This run uses the IHP SG13G2 PDK with a modified .lib file. The gates' delay, capacitance and power values were changed, so the results differ from those of the original IHP SG13G2. The other PDK files (.lef, .gds, wire RC) are unchanged.

### src/rtl/dmem_arb_pkg.sv
`default_nettype none
// ============================================================================
// dmem_arb_pkg : shared types and constants for the data-memory arbiter
// Rev 1.0
// ============================================================================
package dmem_arb_pkg;

  localparam int c_num_ports     = 2;
  localparam int c_depth_default = 512;

  typedef enum logic [1:0] {
    IDLE  = 2'd0,
    ISSUE = 2'd1,
    RESP  = 2'd2
  } state_t;

endpackage
`default_nettype wire

### src/rtl/rr_arbiter2.sv
`default_nettype none
// ============================================================================
// rr_arbiter2 : 2-way round-robin grant with a last-grant pointer
// Rev 1.0
// ============================================================================
module rr_arbiter2
  import dmem_arb_pkg::*;
(
  input  logic                   clk,
  input  logic                   rst_n,
  input  logic                   i_en,
  input  logic [c_num_ports-1:0] i_req,
  output logic [c_num_ports-1:0] o_gnt
);

  // Pointer holds the most recent winner; reset to port 1 so port 0 wins first.
  logic r_last;

  always_comb begin
    o_gnt = 2'b00;
    if (i_en) begin
      case (i_req)
        2'b01:   o_gnt = 2'b01;
        2'b10:   o_gnt = 2'b10;
        2'b11:   o_gnt = r_last ? 2'b01 : 2'b10;
        default: o_gnt = 2'b00;
      endcase
    end
  end

  always_ff @(posedge clk or negedge rst_n) begin
    if (!rst_n) begin
      r_last <= 1'b1;
    end else if (o_gnt != 2'b00) begin
      r_last <= o_gnt[1];
    end
  end

endmodule
`default_nettype wire

### src/rtl/data_mem_arbiter.sv
`default_nettype none
// ============================================================================
// data_mem_arbiter : two requesters sharing one data memory, 3-cycle transactions
// Rev 1.0
// ============================================================================
module data_mem_arbiter
  import dmem_arb_pkg::*;
#(
  parameter int WIDTH = 32,
  parameter int DEPTH = c_depth_default
) (
  input  logic             clk,
  input  logic             rst_n,
  input  logic             m0_req,
  input  logic             m0_we,
  input  logic [WIDTH-1:0] m0_addr,
  input  logic [WIDTH-1:0] m0_wdata,
  output logic             m0_gnt,
  output logic             m0_rvalid,
  output logic [WIDTH-1:0] m0_rdata,
  output logic             m0_err,
  input  logic             m1_req,
  input  logic             m1_we,
  input  logic [WIDTH-1:0] m1_addr,
  input  logic [WIDTH-1:0] m1_wdata,
  output logic             m1_gnt,
  output logic             m1_rvalid,
  output logic [WIDTH-1:0] m1_rdata,
  output logic             m1_err,
  output logic             mem_trig,
  output logic             mem_read,
  output logic             mem_write,
  output logic [WIDTH-1:0] mem_addr,
  output logic [WIDTH-1:0] mem_wdata,
  input  logic [WIDTH-1:0] mem_rdata
);

  localparam logic [WIDTH:0] c_depth = (WIDTH+1)'(DEPTH);

  state_t                   r_state, w_next;
  logic [c_num_ports-1:0]   w_req, w_gnt;
  logic                     w_en;
  logic                     w_sel_we, w_sel_oob;
  logic [WIDTH-1:0]         w_sel_addr, w_sel_wdata, w_resp_data;
  logic                     r_port, r_we, r_oob;
  logic [WIDTH-1:0]         r_addr, r_wdata;

  // Grants are gated by rst_n so every output reads 0 while reset is held.
  assign w_req = {m1_req, m0_req};
  assign w_en  = (r_state == IDLE) && rst_n;

  rr_arbiter2 u_rr (
    .clk   (clk),
    .rst_n (rst_n),
    .i_en  (w_en),
    .i_req (w_req),
    .o_gnt (w_gnt)
  );

  assign w_sel_we    = w_gnt[1] ? m1_we    : m0_we;
  assign w_sel_addr  = w_gnt[1] ? m1_addr  : m0_addr;
  assign w_sel_wdata = w_gnt[1] ? m1_wdata : m0_wdata;
  assign w_sel_oob   = {1'b0, w_sel_addr} >= c_depth;

  always_ff @(posedge clk or negedge rst_n) begin
    if (!rst_n) begin
      r_port  <= 1'b0;
      r_we    <= 1'b0;
      r_oob   <= 1'b0;
      r_addr  <= '0;
      r_wdata <= '0;
    end else if (w_gnt != 2'b00) begin
      r_port  <= w_gnt[1];
      r_we    <= w_sel_we;
      r_oob   <= w_sel_oob;
      r_addr  <= w_sel_addr;
      r_wdata <= w_sel_wdata;
    end
  end

  always_ff @(posedge clk or negedge rst_n) begin
    if (!rst_n) begin
      r_state <= IDLE;
    end else begin
      r_state <= w_next;
    end
  end

  always_comb begin
    w_next = r_state;
    case (r_state)
      IDLE:    if (w_gnt != 2'b00) w_next = ISSUE;
      ISSUE:   w_next = RESP;
      RESP:    w_next = IDLE;
      default: w_next = IDLE;
    endcase
  end

  // Writes and out-of-range accesses complete with zero data.
  assign w_resp_data = (r_we || r_oob) ? '0 : mem_rdata;

  always_comb begin
    m0_gnt    = w_gnt[0];
    m1_gnt    = w_gnt[1];
    m0_rvalid = 1'b0;
    m1_rvalid = 1'b0;
    m0_err    = 1'b0;
    m1_err    = 1'b0;
    m0_rdata  = '0;
    m1_rdata  = '0;
    mem_trig  = 1'b0;
    mem_read  = 1'b0;
    mem_write = 1'b0;
    mem_addr  = '0;
    mem_wdata = '0;
    case (r_state)
      ISSUE: begin
        if (!r_oob) begin
          mem_trig  = 1'b1;
          mem_read  = ~r_we;
          mem_write = r_we;
          mem_addr  = r_addr;
          mem_wdata = r_wdata;
        end
      end
      RESP: begin
        if (r_port) begin
          m1_rvalid = 1'b1;
          m1_err    = r_oob;
          m1_rdata  = w_resp_data;
        end else begin
          m0_rvalid = 1'b1;
          m0_err    = r_oob;
          m0_rdata  = w_resp_data;
        end
      end
      default: ;
    endcase
  end

endmodule
`default_nettype wire

### config.mk
export PLATFORM = ihp-sg13g2
export DESIGN_NAME = data_mem_arbiter
export DESIGN_NICKNAME = d
export VERILOG_FILES = /design/src/rtl/dmem_arb_pkg.sv /design/src/rtl/rr_arbiter2.sv /design/src/rtl/data_mem_arbiter.sv
export SDC_FILE = /design/constraint.sdc
export NUM_CORES = 1
export LEC_CHECK = 0
export BUFFER_PORTS_ARGS = -buffer_cell sg13g2_buf_2
export CAP_MARGIN = 20
export CORE_ASPECT_RATIO = 1.1
export CORE_MARGIN = 22
export CORE_UTILIZATION = 35
export CTS_CLUSTER_DIAMETER = 200
export DETAILED_ROUTE_END_ITERATION = 16
export GPL_ROUTABILITY_DRIVEN = 0
export LIB_FILES = /design/modified/sg13g2_stdcell_typ_1p20V_25C.lib
export PLACE_DENSITY = 0.67
export SLEW_MARGIN = 20
export SYNTH_ARGS = -nofsm -noshare
export SYNTH_HDL_FRONTEND = slang
export SYNTH_HIERARCHICAL = 1
export SYNTH_SLANG_ARGS = --single-unit
### constraint.sdc
create_clock -name clk -period 1.5 [get_ports clk]
set_clock_uncertainty 0.2 [all_clocks]
set_input_delay 0.075 -clock clk [delete_from_list [all_inputs] [get_ports clk]]
set_output_delay 0.075 -clock clk [all_outputs]
set_load 0.05 [all_outputs]
### ihp-sg13g2_excerpts/config.mk
# Excerpt of ihp-sg13g2/config.mk
# The design's config.mk overrides what is set with ?=.
export DONT_USE_CELLS += \
sg13g2_lgcp_1 \
sg13g2_sighold \
sg13g2_slgcp_1 \
sg13g2_dfrbp_2
export IO_PLACER_V ?= Metal2
export IO_PLACER_H ?= Metal3
export MIN_ROUTING_LAYER    ?= Metal2
export MAX_ROUTING_LAYER    ?= Metal5
### ihp-sg13g2_excerpts/tech.lef
# Excerpt of ihp-sg13g2/lef/sg13g2_tech.lef
LAYER Metal2
  TYPE ROUTING ;
  DIRECTION VERTICAL ;
  PITCH 0.48 ;
  WIDTH 0.20 ;
END Metal2
LAYER Metal3
  TYPE ROUTING ;
  DIRECTION HORIZONTAL ;
  PITCH 0.42 ;
  WIDTH 0.20 ;
END Metal3
LAYER Metal4
  TYPE ROUTING ;
  DIRECTION VERTICAL ;
  PITCH 0.48 ;
  WIDTH 0.20 ;
END Metal4
LAYER Metal5
  TYPE ROUTING ;
  DIRECTION HORIZONTAL ;
  PITCH 0.42 ;
  WIDTH 0.20 ;
END Metal5
# Excerpt of ihp-sg13g2/lef/sg13g2_stdcell.lef
SITE CoreSite
  CLASS CORE ;
  SIZE 0.48 BY 3.78 ;
END CoreSite
### ihp-sg13g2_excerpts/setRC.tcl
# Excerpt of ihp-sg13g2/setRC.tcl
# kohm/um and pF/um, for estimates until the routed wires are extracted.
set_layer_rc -layer Metal2 -resistance 2.53519E-03 -capacitance 1.69121E-04
set_layer_rc -layer Metal3 -resistance 1.54329E-03 -capacitance 1.82832E-04
set_layer_rc -layer Metal4 -resistance 6.31424E-04 -capacitance 1.66454E-04
set_layer_rc -layer Metal5 -resistance 6.84051E-04 -capacitance 8.57431E-05
set_wire_rc -signal -resistance 2.07259E-03 -capacitance 1.73072E-04
set_wire_rc -clock -resistance 2.48603E-03 -capacitance 1.44812E-04
### ihp-sg13g2_excerpts/modified/cells.lib
/* modified .lib (not the original values) */
/* Excerpt of the modified library that the flow read. It holds, for a selection of cell families,
   the type with the most total area after synthesis of the first run. It also covers part of the
   worst setup path after layout of the first run. Delay tables are given for some arcs of that
   path, cut to the rows and columns near its slews and loads. Further tables are examples, with
   their first few index points only. Other cells, attributes and tables are omitted. */
/* /design/modified/sg13g2_stdcell_typ_1p20V_25C.lib (modified) */
library (sg13g2_stdcell_typ_1p20V_25C) {
  delay_model : table_lookup;
  capacitive_load_unit (1,pf);
  leakage_power_unit : "1pW";
  time_unit : "1ns";
  voltage_unit : "1V";
  nom_voltage : 1.2;
  power_lut_template (POWER_7x7ds1) {
    variable_1 : input_transition_time;
    variable_2 : total_output_net_capacitance;
  }
  lu_table_template (TIMING_DELAY_7x7ds1) {
    variable_1 : input_net_transition;
    variable_2 : total_output_net_capacitance;
  }
  power_lut_template (passive_POWER_7x1ds1) {
    variable_1 : input_transition_time;
  }
  cell (sg13g2_a21oi_1) {
    area : 9.072;
    cell_leakage_power : 58.3833;
    pin (Y) {
      direction : "output";
      function : "!((A1*A2)+B1)";
      timing () {
        related_pin : "A1";
        timing_sense : negative_unate;
        timing_type : combinational;
        cell_rise (TIMING_DELAY_7x7ds1) {
          index_1 ("0.0186, 0.0966");
          index_2 ("0.001, 0.0234, 0.039");
          values ( \
            "0.0534776, 0.203721, 0.306359", \
            "0.0828185, 0.240725, 0.343846" \
          );
        }
      }
    }
    pin (A1) {
      direction : "input";
      capacitance : 0.0029235;
    }
    pin (A2) {
      direction : "input";
      capacitance : 0.00295801;
    }
    pin (B1) {
      direction : "input";
      capacitance : 0.00279194;
    }
  }
  cell (sg13g2_and2_1) {
    area : 9.072;
    cell_leakage_power : 66.0528;
    pin (X) {
      direction : "output";
      function : "(A*B)";
      timing () {
        related_pin : "A";
        timing_sense : positive_unate;
        timing_type : combinational;
        cell_rise (TIMING_DELAY_7x7ds1) {
          index_1 ("0.0186, 0.0966, 0.174");
          index_2 ("0.001, 0.0234");
          values ( \
            "0.0470712, 0.0959082", \
            "0.0699259, 0.119454", \
            "0.0849238, 0.135038" \
          );
        }
      }
      internal_power () {
        related_pin : "B";
        rise_power (POWER_7x7ds1) {
          index_1 ("0.0186, 0.0966");
          index_2 ("0.001, 0.0234");
          values ( \
            "0.00731058, 0.00768711", \
            "0.00707993, 0.00741699" \
          );
        }
      }
    }
    pin (A) {
      direction : "input";
      capacitance : 0.00254256;
    }
    pin (B) {
      direction : "input";
      capacitance : 0.00253612;
    }
  }
  cell (sg13g2_buf_2) {
    area : 9.072;
    cell_leakage_power : 118.004;
    pin (X) {
      direction : "output";
      function : "A";
    }
    pin (A) {
      direction : "input";
      capacitance : 0.00280261;
    }
  }
  cell (sg13g2_dfrbpq_1) {
    area : 48.9888;
    cell_leakage_power : 413.518;
    pin (Q) {
      direction : "output";
      function : "IQ";
      timing () {
        related_pin : "CLK";
        timing_sense : non_unate;
        timing_type : rising_edge;
        cell_fall (TIMING_DELAY_7x7ds1) {
          index_1 ("0.0186, 0.0966");
          index_2 ("0.001, 0.0234");
          values ( \
            "0.172799, 0.234212", \
            "0.214921, 0.276475" \
          );
        }
      }
    }
    pin (CLK) {
      direction : "input";
      capacitance : 0.00202187;
      internal_power () {
        rise_power (passive_POWER_7x1ds1) {
          index_1 ("0.0186, 0.0966, 0.174");
          values ( \
            "0.00983165, 0.00948784, 0.00951134" \
          );
        }
      }
    }
    pin (D) {
      direction : "input";
      capacitance : 0.00103632;
    }
    pin (RESET_B) {
      direction : "input";
      capacitance : 0.00371326;
    }
    ff (IQ,IQN) {
      clear : "RESET_B'";
      clocked_on : "CLK";
      next_state : "D";
    }
  }
  cell (sg13g2_dlygate4sd3_1) {
    area : 16.3296;
    pin (X) {
      direction : "output";
      function : "A";
      timing () {
        related_pin : "A";
        timing_sense : positive_unate;
        timing_type : combinational;
        cell_fall (TIMING_DELAY_7x7ds1) {
          index_1 ("0.0186, 0.0966");
          index_2 ("0.001, 0.0234, 0.039");
          values ( \
            "0.283555, 0.345271, 0.376456", \
            "0.317639, 0.379337, 0.410113" \
          );
        }
      }
    }
    pin (A) {
      direction : "input";
      capacitance : 0.00160687;
    }
  }
  cell (sg13g2_inv_1) {
    area : 5.4432;
    cell_leakage_power : 36.5419;
    pin (Y) {
      direction : "output";
      function : "!(A)";
      timing () {
        related_pin : "A";
        timing_sense : negative_unate;
        timing_type : combinational;
        cell_rise (TIMING_DELAY_7x7ds1) {
          index_1 ("0.0186, 0.0966, 0.174");
          index_2 ("0.001, 0.0234");
          values ( \
            "0.0123388, 0.0509381", \
            "0.0239, 0.0764274", \
            "0.0296756, 0.096618" \
          );
        }
      }
    }
    pin (A) {
      direction : "input";
      capacitance : 0.00217926;
    }
  }
  cell (sg13g2_mux2_1) {
    area : 18.144;
    cell_leakage_power : 118.243;
    pin (X) {
      direction : "output";
      function : "(!S*A0)+(S*A1)";
      timing () {
        related_pin : "A0";
        timing_sense : positive_unate;
        timing_type : combinational;
        cell_fall (TIMING_DELAY_7x7ds1) {
          index_1 ("0.0186, 0.0966");
          index_2 ("0.001, 0.0234");
          values ( \
            "0.0962135, 0.1699", \
            "0.127495, 0.202261" \
          );
        }
      }
    }
    pin (A0) {
      direction : "input";
      capacitance : 0.00297519;
    }
    pin (A1) {
      direction : "input";
      capacitance : 0.00308653;
    }
    pin (S) {
      direction : "input";
      capacitance : 0.00540383;
    }
  }
  cell (sg13g2_nand2_1) {
    area : 7.2576;
    cell_leakage_power : 30.8733;
    pin (Y) {
      direction : "output";
      function : "!(A*B)";
      timing () {
        related_pin : "B";
        timing_sense : negative_unate;
        timing_type : combinational;
        cell_fall (TIMING_DELAY_7x7ds1) {
          index_1 ("0.0966, 0.174, 0.3294");
          index_2 ("0.001, 0.0234");
          values ( \
            "0.0388014, 0.107289", \
            "0.0480813, 0.127633", \
            "0.0600165, 0.160931" \
          );
        }
      }
      internal_power () {
        related_pin : "B";
        rise_power (POWER_7x7ds1) {
          index_1 ("0.0186, 0.0966, 0.174");
          index_2 ("0.001, 0.0234, 0.039");
          values ( \
            "0.00193733, 0.00208386, 0.00205935", \
            "0.00178582, 0.00194866, 0.00195382", \
            "0.00190137, 0.00188742, 0.00192427" \
          );
        }
      }
    }
    pin (A) {
      direction : "input";
      capacitance : 0.00230874;
    }
    pin (B) {
      direction : "input";
      capacitance : 0.0023825;
    }
  }
  cell (sg13g2_nor2_1) {
    area : 7.2576;
    cell_leakage_power : 36.4863;
    pin (Y) {
      direction : "output";
      function : "!(A+B)";
    }
    pin (A) {
      direction : "input";
      capacitance : 0.00294946;
    }
    pin (B) {
      direction : "input";
      capacitance : 0.00283149;
    }
  }
  cell (sg13g2_nor3_1) {
    area : 9.072;
    pin (Y) {
      direction : "output";
      function : "!(A+B+C)";
      timing () {
        related_pin : "A";
        timing_sense : negative_unate;
        timing_type : combinational;
        cell_rise (TIMING_DELAY_7x7ds1) {
          index_1 ("0.0186, 0.0966");
          index_2 ("0.001, 0.0234");
          values ( \
            "0.0675546, 0.24253", \
            "0.0900592, 0.266626" \
          );
        }
      }
    }
    pin (A) {
      direction : "input";
      capacitance : 0.00292065;
    }
    pin (B) {
      direction : "input";
      capacitance : 0.00293159;
    }
    pin (C) {
      direction : "input";
      capacitance : 0.0028118;
    }
  }
  cell (sg13g2_o21ai_1) {
    area : 9.072;
    cell_leakage_power : 56.988;
    pin (Y) {
      direction : "output";
      function : "!((A1+A2)*B1)";
      timing () {
        related_pin : "A1";
        timing_sense : negative_unate;
        timing_type : combinational;
        cell_rise (TIMING_DELAY_7x7ds1) {
          index_1 ("0.0186, 0.0966, 0.174");
          index_2 ("0.001, 0.0234");
          values ( \
            "0.0614942, 0.205737", \
            "0.0877204, 0.235549", \
            "0.104773, 0.261064" \
          );
        }
      }
    }
    pin (A1) {
      direction : "input";
      capacitance : 0.00340527;
    }
    pin (A2) {
      direction : "input";
      capacitance : 0.00337401;
    }
    pin (B1) {
      direction : "input";
      capacitance : 0.00324173;
    }
  }
}
Results with the modified .lib:
## After elaboration in Yosys (flattened, before gate mapping)

Index checks and enable logic that the tools add are counted.

| storage, ports and cells | value |
|---|---|
| logic and storage cells | 50 |
| input bits | 166 |
| bits in registers | 70 |

| operators by class | value |
|---|---|
| reduce and logical (&&, ||, !) cells | 4 |
| bitwise operators | 1 |
| mux-type cells | 31 |
| equality and inequality tests | 6 |
| order comparisons | 1 |

Operators by type and width:

| cell | count |
|---|---|
| $mux 32 | 11 |
| $ge 32x10->1 const B | 1 |
| $mux 1 | 15 |
| $eq 2x2->1 const B | 3 |
| $mux 2 | 3 |
| $pmux 2 s3 | 1 |
| $eq 2x1->1 const B | 2 |
| $pmux 2 s2 | 1 |
| $logic_not 2->1 | 1 |
| $ne 2x1->1 const B | 1 |
| $reduce_bool 2->1 | 1 |
| $logic_and 1x1->1 | 1 |
| $logic_or 1x1->1 | 1 |
| $not 1->1 | 1 |

## Depth between registers and ports, before layout

Gate-level depths: netlist of the first run.

| logic depth | value |
|---|---|
| depth after elaboration | 6 |
| depth in mapped cells | 9 |
| gate-level depth less buffers | 8 |

## By module

Netlist of the first run, hierarchy kept.

By module, submodules not included:

| module | sequential area each (sq um) | times used | cells each | area an instance (sq um) |
|---|---|---|---|---|
| data_mem_arbiter | 3380.2 | 1 | 579 | 7837.9 |
| rr_arbiter2 | 49.0 | 1 | 8 | 116.1 |

## Worst setup path before layout of the first run

No wires, ideal clock.

| timing | value |
|---|---|
| path kind | reg-to-reg |
| start | register r_state[1] |
| end | register r_oob |
| stages on the path, launching flop included | 9 |
| path slack | -0.281 ns |
| clock period less this slack | 1.781 ns |
| data required time | 1.155 ns |
| arrival | 1.436 ns |
| buffers on the path | 1 |
| path through | dfrbpq_1 > nor3_1 > nand2_1 > a21oi_1 > buf_16 > nor2b_2 > a22oi_1 > nor4_2 > a22oi_1 |

| on the way | value |
|---|---|
| cells in the longest elaborated chain, start to end | 5 |

RTL lines:

| what | RTL line | text |
|---|---|---|
| start: declaration | data_mem_arbiter.sv:40 | `state_t r_state, w_next;` |
| start signal: assignment | data_mem_arbiter.sv:85 | `r_state <= w_next;` |
| $logic_not 2->1 * | data_mem_arbiter.sv:50 | `assign w_en = (r_state == IDLE) && rst_n;` |
| $logic_and 1x1->1 * | data_mem_arbiter.sv:50 |  |
| named net w_en | data_mem_arbiter.sv:42 | `logic w_en;` |
| $mux 2 * | rr_arbiter2.sv:21 | `if (i_en) begin` |
| named net m1_gnt | data_mem_arbiter.sv:26 | `output logic m1_gnt,` |
| $mux 32 | data_mem_arbiter.sv:61 | `assign w_sel_addr = w_gnt[1] ? m1_addr : m0_addr;` |
| $ge 32x10->1 | data_mem_arbiter.sv:63 | `assign w_sel_oob = {1'b0, w_sel_addr} >= c_depth;` |
| end signal: assignment | data_mem_arbiter.sv:75 | `r_oob <= w_sel_oob;` |
| end: declaration | data_mem_arbiter.sv:45 | `logic r_port, r_we, r_oob;` |

The timed path passes the listed nets; every way through them passes the cells marked *.
A chain may end at the register's enable or synchronous reset.

## Worst setup path after layout of the first run

| timing | value |
|---|---|
| start | register r_state[0] |
| end | register u_rr.r_last |

| on the way | value |
|---|---|
| cells in the longest elaborated chain, start to end | 4 |

RTL lines:

| what | RTL line | text |
|---|---|---|
| $logic_not 2->1 * | data_mem_arbiter.sv:50 |  |
| $logic_and 1x1->1 * | data_mem_arbiter.sv:50 |  |
| named net w_en | data_mem_arbiter.sv:42 |  |
| $mux 2 * | rr_arbiter2.sv:21 |  |
| $reduce_bool 2->1 | rr_arbiter2.sv:34 | `end else if (o_gnt != 2'b00) begin` |
| end signal: assignment | rr_arbiter2.sv:35 | `r_last <= o_gnt[1];` |
| end: declaration | rr_arbiter2.sv:17 | `logic r_last;` |

Marks and branches as above.

## Cells and area after synthesis of the first run, for the excerpt's cell types

Cells by type:

| cell | count | area (sq um) |
|---|---|---|
| dfrbpq_1 | 70 | 3429.2 |
| and2_1 | 127 | 1152.1 |
| nand2_1 | 95 | 689.5 |
| a21oi_1 | 66 | 598.8 |
| o21ai_1 | 65 | 589.7 |
| nor2_1 | 69 | 500.8 |
| buf_2 | 27 | 244.9 |
| nor3_1 | 8 | 72.6 |
| inv_1 | 5 | 27.2 |
| mux2_1 | 1 | 18.1 |
| types not in the excerpt (13) | 54 | 631.1 |
| all cells | 587 | 7954.1 |

## Slew, load and delay along the final worst setup path of the first run

With extracted wires. A load is pins plus wire; the timer also models wire resistance, so a delay can differ from the table's value at that load.

| start of the path | value |
|---|---|
| path kind | reg-to-reg |
| clock arrival at the launching flip-flop | 0.2279 ns |

Arcs:

| cell | pins | edge in and out | wire delay to the input (ns) | slew at the input (ns) | load capacitance (pF) | cell delay (ns) |
|---|---|---|---|---|---|---|
| dfrbpq_1 | CLK to Q | rise to fall | 0.0000 | 0.0196 | 0.0066 | 0.1887 |
| nor3_1 | A to Y | fall to rise | 0.0000 | 0.0330 | 0.0087 | 0.1321 |
| nand2_1 | B to Y | rise to fall | 0.0001 | 0.1251 | 0.0111 | 0.0748 |
| dlygate4sd3_1 | A to X | fall to fall | 0.0001 | 0.0538 | 0.0044 | 0.3084 |
| mux2_1 | A0 to X | fall to fall | 0.0001 | 0.0323 | 0.0054 | 0.1162 |
| dlygate4sd3_1 | A to X | fall to fall | 0.0001 | 0.0404 | 0.0065 | 0.3082 |

| at the end point | value |
|---|---|
| arrival | 1.3567 ns |
| data required time | 1.3964 ns |
| path slack | 0.0398 ns |

Results with the modified .lib:
==> results of run 1 <==
==> per-stage QoR <==
step                      hold slack (ns)  utilization  cells  TNS (ns)  power [W]
after CTS                         0.00596        0.625   1093         0    0.00732
after global placement             0.0117        0.489    929         0    0.00508
final                              0.0112        0.627   1095         0    0.00736
after detailed placement           0.0127        0.489    930  -0.00507    0.00511
after floorplan                   -0.0381            -    587         0    0.00451
after global routing               0.0111        0.627   1095   -0.0339    0.00770
==> state kept, by name, summed over array words and instances, names as in the netlist <==
signal	flops
r_addr	32
r_oob	1
u_rr/r_last	1
r_port	1
r_we	1
r_state	2
r_wdata	32
==> cells by family (layout without fill, tap and decap cells) <==
group / Yosys count / count (layout) / share of synthesized area
AO/OA/AOI/OAI: 139 / 139 / 0.161
multiplexers: 1 / 1 / 0.00228
AND/OR/NAND/NOR: 322 / 322 / 0.337
buffers and inverters: 55 / 563 / 0.0691
flip-flops: 70 / 70 / 0.431
==> cell usage in the layout (no fill, tap or decap), drive strengths merged <==
cell / synthesis / routed
nand2: 95 / 95
a22oi: 7 / 7
nor2: 70 / 70
a21o: 1 / 1
a21oi: 66 / 66
dlygate4sd3: 0 / 136
dfrbpq: 70 / 70
o21ai: 65 / 65
buf: 47 / 409
inv: 8 / 18
nor2b: 10 / 10
and2: 127 / 127
mux2: 1 / 1
nor3: 8 / 8
nor4: 6 / 6
nand2b: 6 / 6
==> path summary, 6_finish.rpt <==
path | from | endpoint | slack, ns | cells after the start
min in group asynchronous | rst_n | r_wdata[21] | 0.21 | 2
max | r_state[0] | u_rr/r_last | 0.04 | 5
min reg2reg | r_state[1] | r_state[1] | 0.14 | 2
max in group asynchronous | rst_n | r_addr[17] | 0.39 | 5
max reg2reg | r_state[0] | u_rr/r_last | 0.04 | 5
min | m0_req | r_addr[15] | 0.01 | 5
==> power groups by stage <==
stage               sequential, W  clock (W)  combinational, W
CTS                       0.00363    0.00196           0.00173
detailed placement        0.00363          0           0.00148
global route              0.00369    0.00202           0.00199
global placement          0.00364          0           0.00144
finish                    0.00363    0.00193           0.00180
floorplan                 0.00349          0           0.00102
==> metal layers <==
| metal | vias to the layer above | part of all wire |
|---|---|---|
| Metal5 | - | 0 |
| Metal4 | 0 | 0.039 |
| Metal3 | 180 | 0.48 |
| Metal2 | 2692 | 0.48 |
| Metal1 | 2969 | - |
==> critical path, delay by kind of cell, from the launching register on <==
family	cells	cell delay (ns)
and+or+nand+nor	2	0.20
muxes	1	0.12
DFF	1	0.19
buffers and inverters	2	0.62
==> layout make-up <==
| type | instances | area, µm² | share of cell area |
|---|---|---|---|
| Inverter | 8 | 49.0 | 0.00351 |
| Multi-Input combinational cell | 462 | 3990 | 0.286 |
| Timing Repair Buffer | 528 | 5680 | 0.407 |
| Clock buffer | 17 | 749 | 0.0537 |
| Clock inverter | 10 | 54.4 | 0.00390 |
| Sequential cell | 70 | 3430 | 0.246 |
==> what timing repair did <==
item / CTS / global route
endpoints found under the hold margin: 71 / 0
pin swaps: 0 / 1
endpoints found under the setup margin: 8 / 67
hold buffers: 136 / 0
gates resized for setup: 2 / 13
setup buffers: 0 / 2
==> run summary, run 1 <==
F_max = 685 MHz
# Taps = 0
GR Util Metal3 = 0.182
Max Root-Sink Buffers = 2
Place WS = -0.00507 ns
Critical path required time = 1.40 ns
Routed Antenna Nets = 0
# IOs = 303
YS warnings = 4
Comb pwr share = 0.244
Nature of the critical path endpoint = register
Min cycle time layout = 1.46 ns
Gr usage total = 0.107
HP Class = in -> reg
Finished Cell Area = 14,000 µm²
Max-Cap Viols = 0
Avg Cell Area, Syn = 13.6 µm²
Top_reg_cell synth = dfrbpq_1
Clock Sinks = 70
Avg WL per Cell = 28.5 µm
DIE AREA = 37,900 µm²
# nets final = 1,253
CTS tree = done
I/O Buffers = 302
Count leader, synth = and2_1
Synth cell types = 23
CTS root buf = buf_8
Placeable Area = 22,200 µm²
Worst-path clk slew = 0.02 ns
Fillers = 1,090
#FFs+latches synth = 70
Metal2 Use GR = 0.251
Crit path top cell by count = dlygate4sd3_1
Status = complete, but fails checks
Int Pwr = 0.00545 W
Max-fanout violation count = 1
Slowest-stage cell, CP = dlygate4sd3_1
Via/cell ratio = 5.33
Mapped Cells = 587
CP arrival = 1.36 ns
P_sw = 0.00191 W
Top cells by count, synth = and2_1 (127), nand2_1 (95), dfrbpq_1 (70), nor2_1 (69), a21oi_1 (66)
CTS H-tree lvls = 4
DRC = 0
HPWL Detailed = 23,400 µm
Number of global-route vias before repair = 5,953
DRT Pass-1 Iters = 4
Sequential area share after synthesis = 0.431
Fin worst setup slack = 0.0397 ns
Crit-path max FO = 2
P per Cell Area = 527 nW/µm²
Placed cell area = 10,900 µm²
Violated checks = fanout limit
Sw frac = 0.259
Initial Util = 0.358
WL Metal4 = 1210 µm
Period Utilization, post-route = 0.974
Rows = 41
Metal3 WL = 15,000 µm
Max stage delay on crit path = 0.31 ns
Synth-to-Final Area Change = 75.4%
Crit-path cells = nor3_1 > nand2_1 > dlygate4sd3_1 > mux2_1 > dlygate4sd3_1
Layout cell share with drive strength beyond 1 = 0.321
WL final = 31,200 µm
Die height = 202 µm
Global route total overflow = 0
Metal4 Use GR = 0.00398
Maximum resistive drop on vdd = 7660 µV
First-pass GRT wire length = 45,400 µm
Largest net degree at the start of global routing = 17
Final Hold Vio Count = 0
DR iter-0 viols = 338
Clk pwr share = 0.262
CP Class = reg -> reg
Most crowded layer after global routing = Metal2
Finish-stage setup viols = 0
Metal2 WL = 15,100 µm
Synth area leader = dfrbpq_1
Fin. max-slew vios = 0
RSZ-0062 raised after global routing = yes
Vias = 5,841
Die Wd = 188 µm
Diode count = 0
Relative slew slack = 0.933
Top-area cell type share of the netlist area = 0.431
Sequential Power Share = 0.494
Clock Latency Late Sink = 0.23 ns
Mapped Area = 7950 µm²
Type of origin of the critical path = register
Syn nets = 753
Leak = 315 nW
TritonCTS buffer count = 17
Initial antenna violation count = 0
Main area contributors after synthesis = dfrbpq_1 (43%), and2_1 (14%), nand2_1 (8.7%)
Slew @ Worst Pin = 0.167 ns
No activity file was read; power rests on OpenSTA's default activity.
==> inputs of run 2 (changes only) <==
Settings changed: PLACE_DENSITY 0.67 to 0.65.
Clock period 1.5 ns to 1.6 ns, I/O delays scaled along.
Results with the modified .lib:
==> run 2 against run 1 <==
The run still ends with fanout limit unresolved. Total power is 5.9% lower. Critical endpoint is now r_addr[15]. Die area stayed put. Flip-flop and latch count stayed put. Largest power group unchanged. Highest routed layer unchanged.
==> run summary, run 2 (synthesis results as in run 1) <==
Synth-to-Final Area Change = 75.6%
# IOs = 303 (unchanged)
# Taps = 0 (unchanged)
Type of origin of the critical path = input port
DIE AREA = 37,900 µm² (unchanged)
CP arrival = 1.43 ns (+0.07 ns)
Global route total overflow = 0 (unchanged)
First-pass GRT wire length = 44,100 µm (-2.8%)
Most frequent cells in the layout = buf_2 (310), dlygate4sd3_1 (142), and2_1 (125)
Largest registers = r_addr: 32 flops, r_wdata: 32 flops, r_state: 2 flops
Max-fanout violation count = 1 (unchanged)
Period Utilization, post-route = 0.953
Via/cell ratio = 5.39 (+0.98%)
Critical path required time = 1.50 ns (+0.10 ns)
Slowest-stage cell, CP = dlygate4sd3_1
WL Metal4 = 1370 µm (+14%)
Fin. max-slew vios = 0 (unchanged)
Initial antenna violation count = 0 (unchanged)
Placeable Area = 22,200 µm² (unchanged)
CTS root buf = buf_8
Die height = 202 µm (unchanged)
CTS tree = done
Finished Cell Area = 14,000 µm² (+0.12%)
RSZ-0062 raised after global routing = no
Place WS = 0.149 ns (+0.154 ns)
Final setup TNS = 0 ns (unchanged)
Max Root-Sink Buffers = 2 (unchanged)
Die Wd = 188 µm (unchanged)
Slew @ Worst Pin = 0.173 ns (+0.00543 ns)
HP Class = in -> reg
Metal2 WL = 14,200 µm (-6.1%)
Diode count = 0 (unchanged)
Number of global-route vias before repair = 5,938 (-0.25%)
Crit-path cells = dlygate4sd3_1 > buf_2 > inv_1 > nor3_1 > nand2_1 > a21oi_2 > buf_1 > inv_2 > buf_1 > a21oi_1 > dlygate4sd3_1
Clock Latency Late Sink = 0.23 ns (about the same)
Placed cell area = 10,800 µm² (-0.53%)
Layout cell share with drive strength beyond 1 = 0.314 (-0.00736)
Fin Hold WS = 0.00763 ns (-0.00360 ns)
Gr usage total = 0.105 (-0.00278)
Metal3 WL = 14,700 µm (-1.4%)
Largest net degree at the start of global routing = 17 (unchanged)
Sequential cell area = 3430 µm² (unchanged)
Final Hold Vio Count = 0 (unchanged)
Crit-path max FO = 6 (+4)
Min cycle time layout = 1.52 ns
Avg WL per Cell = 27.7 µm (-2.8%)
TritonCTS buffer count = 17 (unchanged)
Clock Sinks = 70 (unchanged)
Worst-path clk slew = 0.02 ns (about the same)
WL final = 30,300 µm (-3.1%)
# nets final = 1,250 (-0.24%)
Fin worst setup slack = 0.0750 ns (+0.0353 ns)
HPWL Detailed = 22,200 µm (-4.8%)
Relative slew slack = 0.931 (-0.00217)
I/O Buffers = 302 (unchanged)
Maximum resistive drop on vdd = 8690 µV (+13%)
Max-Cap Viols = 0 (unchanged)
Nature of the critical path endpoint = register
Max stage delay on crit path = 0.30 ns (about the same)
Area of the multi-input gates = 3980 µm² (about the same)
CTS H-tree lvls = 4 (unchanged)
Vias = 5,882 (+0.70%)
F_max = 656 MHz
Finish-stage setup viols = 0 (unchanged)
Leak = 312 nW (-0.76%)
Commonest non-fill, non-tap cell in the layout = buf_2
DRC = 0 (unchanged)
Rows = 41 (unchanged)
Final core utilization = 0.628 (+0.000734)
DRT Pass-1 Iters = 4 (unchanged)
Status = complete, but fails checks
Routed Antenna Nets = 0 (unchanged)
DR iter-0 viols = 304 (-10%)
Initial Util = 0.358 (unchanged)
P per Cell Area = 496 nW/µm² (-6.0%)
CP Class = in -> reg
Fillers = 1,110 (+1.8%)
Violated checks = fanout limit
run 2: timing repair:
| action | in CTS | in global routing |
|---|---|---|
| hold endpoints to repair | 72 | 0 |
| hold buffers | 142 | 0 |
| setup buffers | 0 | 3 |
| gates resized for setup | 0 | 4 |
| endpoints found under the setup margin | 0 | 32 |
run 2: cell type report:
class / instances / area share
clock buffers: 17 / 0.0537
repair buffers: 525 / 0.408
clock inverters: 10 / 0.00390
inverters: 8 / 0.00351
multi-input cells: 462 / 0.285
flip-flops and latches: 70 / 0.246
run 2: worst paths after layout:
| kind | depth (start not counted) | slack [ns] | startpoint | end |
|---|---|---|---|---|
| worst max-delay path | 11 | 0.08 | rst_n | r_addr[15] |
| worst min register to register | 1 | 0.11 | r_state[0] | r_state[0] |
| max in group asynchronous | 5 | 0.50 | rst_n | r_addr[0] |
| min in group asynchronous | 3 | 0.32 | rst_n | r_addr[7] |
| worst max register to register | 8 | 0.09 | r_state[1] | r_addr[15] |
| worst min-delay path | 5 | 0.008 | m0_addr[15] | r_oob |
run 2: power by group:
group	switching [W]	internal, W	total (W)
logic	0.000883	0.000822	0.00171
clock network	0.000591	0.00123	0.00182
registers	0.000301	0.00310	0.00340
run 2: routing by layer:
layer | global-route usage | part of all wire
Metal4 | 0.00562 | 0.045
Metal5 | 0 | 0
Metal3 | 0.179 | 0.49
Metal2 | 0.242 | 0.47
run 2: through the flow:
stage,total power [W],std cells
floorplan,0.00423,587
finish,0.00692,1092
global placement,0.00474,919
CTS,0.00690,1089
detailed placement,0.00475,920
global route,0.00727,1092
run 2: critical path: cells and delay by family:
kind,cells,cell delay [ns]
buffers and inverters,7,0.98
AOI/OAI and AO/OA,2,0.22
and+or+nand+nor,2,0.16
==> inputs of run 3 (changes only) <==
Settings changed: PLACE_DENSITY 0.65 to 0.67.
Clock period 1.6 ns to 1.4 ns, I/O delays scaled along.
Results with the modified .lib:
==> run 3 against run 2 <==
The flow still finishes with violations (fanout limit). Via count increased by 1.4%. Register-to-register slack got worse by 0.04 ns. Global-route usage up 0.38 points. Utilization is 0.86 points higher. Cell area up 1.4%. Hold slack better by 0.059 ns. Sequential share of layout area decreased by 0.30 points. Non-clock buffer count grew 5. Worst setup slack got worse by 0.042 ns. Total power grew 14%. Critical path depth increased by 1. Clock power grew 14%.
==> run summary, run 3 (synthesis results as in run 1) <==
Status = complete, but fails checks
Violated checks = fanout limit
Worst Hold Path EP = r_addr[8]
Worst R2R End = r_addr[22]
Crit-path cells = dlygate4sd3_1 > buf_2 > inv_1 > nor3_2 > nand2_2 > a21oi_2 > buf_8 > buf_1 > buf_2 > nand2_1 > dlygate4sd3_1 > o21ai_1
Hold Startpoint = m1_addr[8]
P per Cell Area = 557 nW/µm² (+12%)
Crit-path leading delay family = buffers and inverters
Max Root-Sink Buffers = 2 (unchanged)
Commonest non-fill, non-tap cell in the layout = buf_2
CP arrival = 1.26 ns (-0.17 ns)
Initial antenna violation count = 0 (unchanged)
Rows = 41 (unchanged)
Most frequent cells in the layout = buf_2 (317), dlygate4sd3_1 (137), and2_1 (126)
I/O Buffers = 302 (unchanged)
Final setup TNS = 0 ns (unchanged)
Maximum resistive drop on vdd = 17,100 µV (+96%)
Nature of the critical path endpoint = register
Crit-path max FO = 6 (unchanged)
Vias = 5,963 (+1.4%)
Layout cell share with drive strength beyond 1 = 0.337 (+0.0226)
Placeable Area = 22,200 µm² (unchanged)
CTS H-tree lvls = 4 (unchanged)
# nets final = 1,255 (+0.40%)
Max-Cap Viols = 0 (unchanged)
Worst path buffer plus inverter count = 7 (unchanged)
Initial Util = 0.358 (unchanged)
Reg2Reg Depth = 9 (+1)
Gr usage total = 0.108 (+0.00375)
HPWL Detailed = 23,000 µm (+3.5%)
Die height = 202 µm (unchanged)
Reg2reg start = r_state[1]
Tot Pwr = 0.00789 W (+14%)
Min cycle time layout = 1.37 ns
Placed cell area = 10,900 µm² (+1.1%)
Clock Latency Late Sink = 0.23 ns (about the same)
DRT Pass-1 Iters = 4 (unchanged)
Fin cells = 1,102 (+0.92%)
Diode count = 0 (unchanged)
Largest net degree at the start of global routing = 17 (unchanged)
CTS tree = done
DRC = 0 (unchanged)
Die Wd = 188 µm (unchanged)
Total stage count of the critical path = 12 (+1)
Clock Sinks = 70 (unchanged)
CTS root buf = buf_8
Finish-stage setup viols = 0 (unchanged)
Max stage delay on crit path = 0.30 ns (about the same)
Largest registers = r_addr: 32 flops, r_wdata: 32 flops, r_state: 2 flops
Critical path required time = 1.29 ns (-0.21 ns)
Fillers = 1,091 (-1.7%)
Inst Count DP = 928 (+0.87%)
RSZ-0062 raised after global routing = yes
Max-fanout violation count = 1 (unchanged)
Via/cell ratio = 5.41 (+0.46%)
TritonCTS buffer count = 17 (unchanged)
Synth-to-Final Area Change = 78.0%
F_max = 731 MHz
Number of global-route vias before repair = 6,036 (+1.7%)
# Taps = 0 (unchanged)
Final Hold Vio Count = 0 (unchanged)
Routed Antenna Nets = 0 (unchanged)
Worst-path clk slew = 0.02 ns (about the same)
Relative slew slack = 0.930 (-0.000978)
Fin. max-slew vios = 0 (unchanged)
Fin Hold WS = 0.0664 ns (+0.0587 ns)
First-pass GRT wire length = 45,500 µm (+3.1%)
# IOs = 303 (unchanged)
DIE AREA = 37,900 µm² (unchanged)
Finished Cell Area = 14,200 µm² (+1.4%)
Type of origin of the critical path = input port
CP Class = in -> reg
Slowest-stage cell, CP = dlygate4sd3_1
Global route total overflow = 0 (unchanged)
Slew @ Worst Pin = 0.175 ns (+0.00245 ns)
Avg WL per Cell = 28.8 µm (+3.9%)
Hold path depth = 4 (-1)
Reg2reg setup slack = 0.05 ns (-0.04 ns)
Period Utilization, post-route = 0.977
HP Class = in -> reg
DR iter-0 viols = 312 (+2.6%)
Leak = 312 nW (about the same)
WL final = 31,700 µm (+4.9%)
## run 3: cell types whose count changed in the layout (fill, tap and decap cells not counted), sizes merged
cell	delta
buf	+10
dlygate4sd3	-5
inv	+5
## run 3: worst max path at each step
stage	endpoint	start	slack, ns
after detailed placement	r_oob	r_state[0]	0.05
after floorplan	r_oob	r_state[0]	-0.06
after global placement	r_oob	r_state[1]	0.11
final	r_addr[22]	rst_n	0.03
after global routing	m1_rdata[16]	r_state[1]	-0.01
after CTS	m0_gnt	r_state[0]	0.003
## run 3: power breakdown
part | switching [W] | internal [W] | total (W)
logic | 0.00103 | 0.000885 | 0.00191
clock network | 0.000669 | 0.00141 | 0.00208
registers | 0.000354 | 0.00354 | 0.00390
total | 0.00205 | 0.00584 | 0.00789
## run 3: metrics by stage
stage                     utilization  worst slack [ns]
after floorplan                     -           -0.0568
after detailed placement        0.492            0.0470
after global routing            0.637           -0.0141
final                           0.637            0.0328
after global placement          0.491             0.108
after CTS                       0.630           0.00318
## run 3: area by class of cell
class,instances,area (µm²),share of cell area
clock inverter,15,81.6,0.00577
clock buffer,17,749,0.0529
timing repair buffer,530,5840,0.412
inverter,8,49.0,0.00346
sequential,70,3430,0.243
multi-input combinational,462,4010,0.283
## run 3: timing repair
item	4_1_cts	5_1_grt
hold endpoints to repair	72	0
hold buffers	137	0
setup endpoints to repair	10	101
gates resized for setup	2	29
pin swaps	0	5
setup buffers	1	4
## run 3: worst register-to-register path, stage delays in order (launching register included)
cell and delay (ns):
dfrbpq_2 0.22, nor3_2 0.10, nand2_2 0.04, a21oi_2 0.10
buf_8 0.09, buf_1 0.05, buf_2 0.06, nand2_1 0.03
dlygate4sd3_1 0.30, o21ai_1 0.04
## run 3: metal layers
layer	vias to the layer above	part of all wire	wire, µm	track usage
Metal2	2765	0.47	14900	0.246
Metal5	-	0	0	0
Metal1	2981	-	-	-
Metal3	217	0.49	15500	0.189
Metal4	0	0.043	1350	0.00538
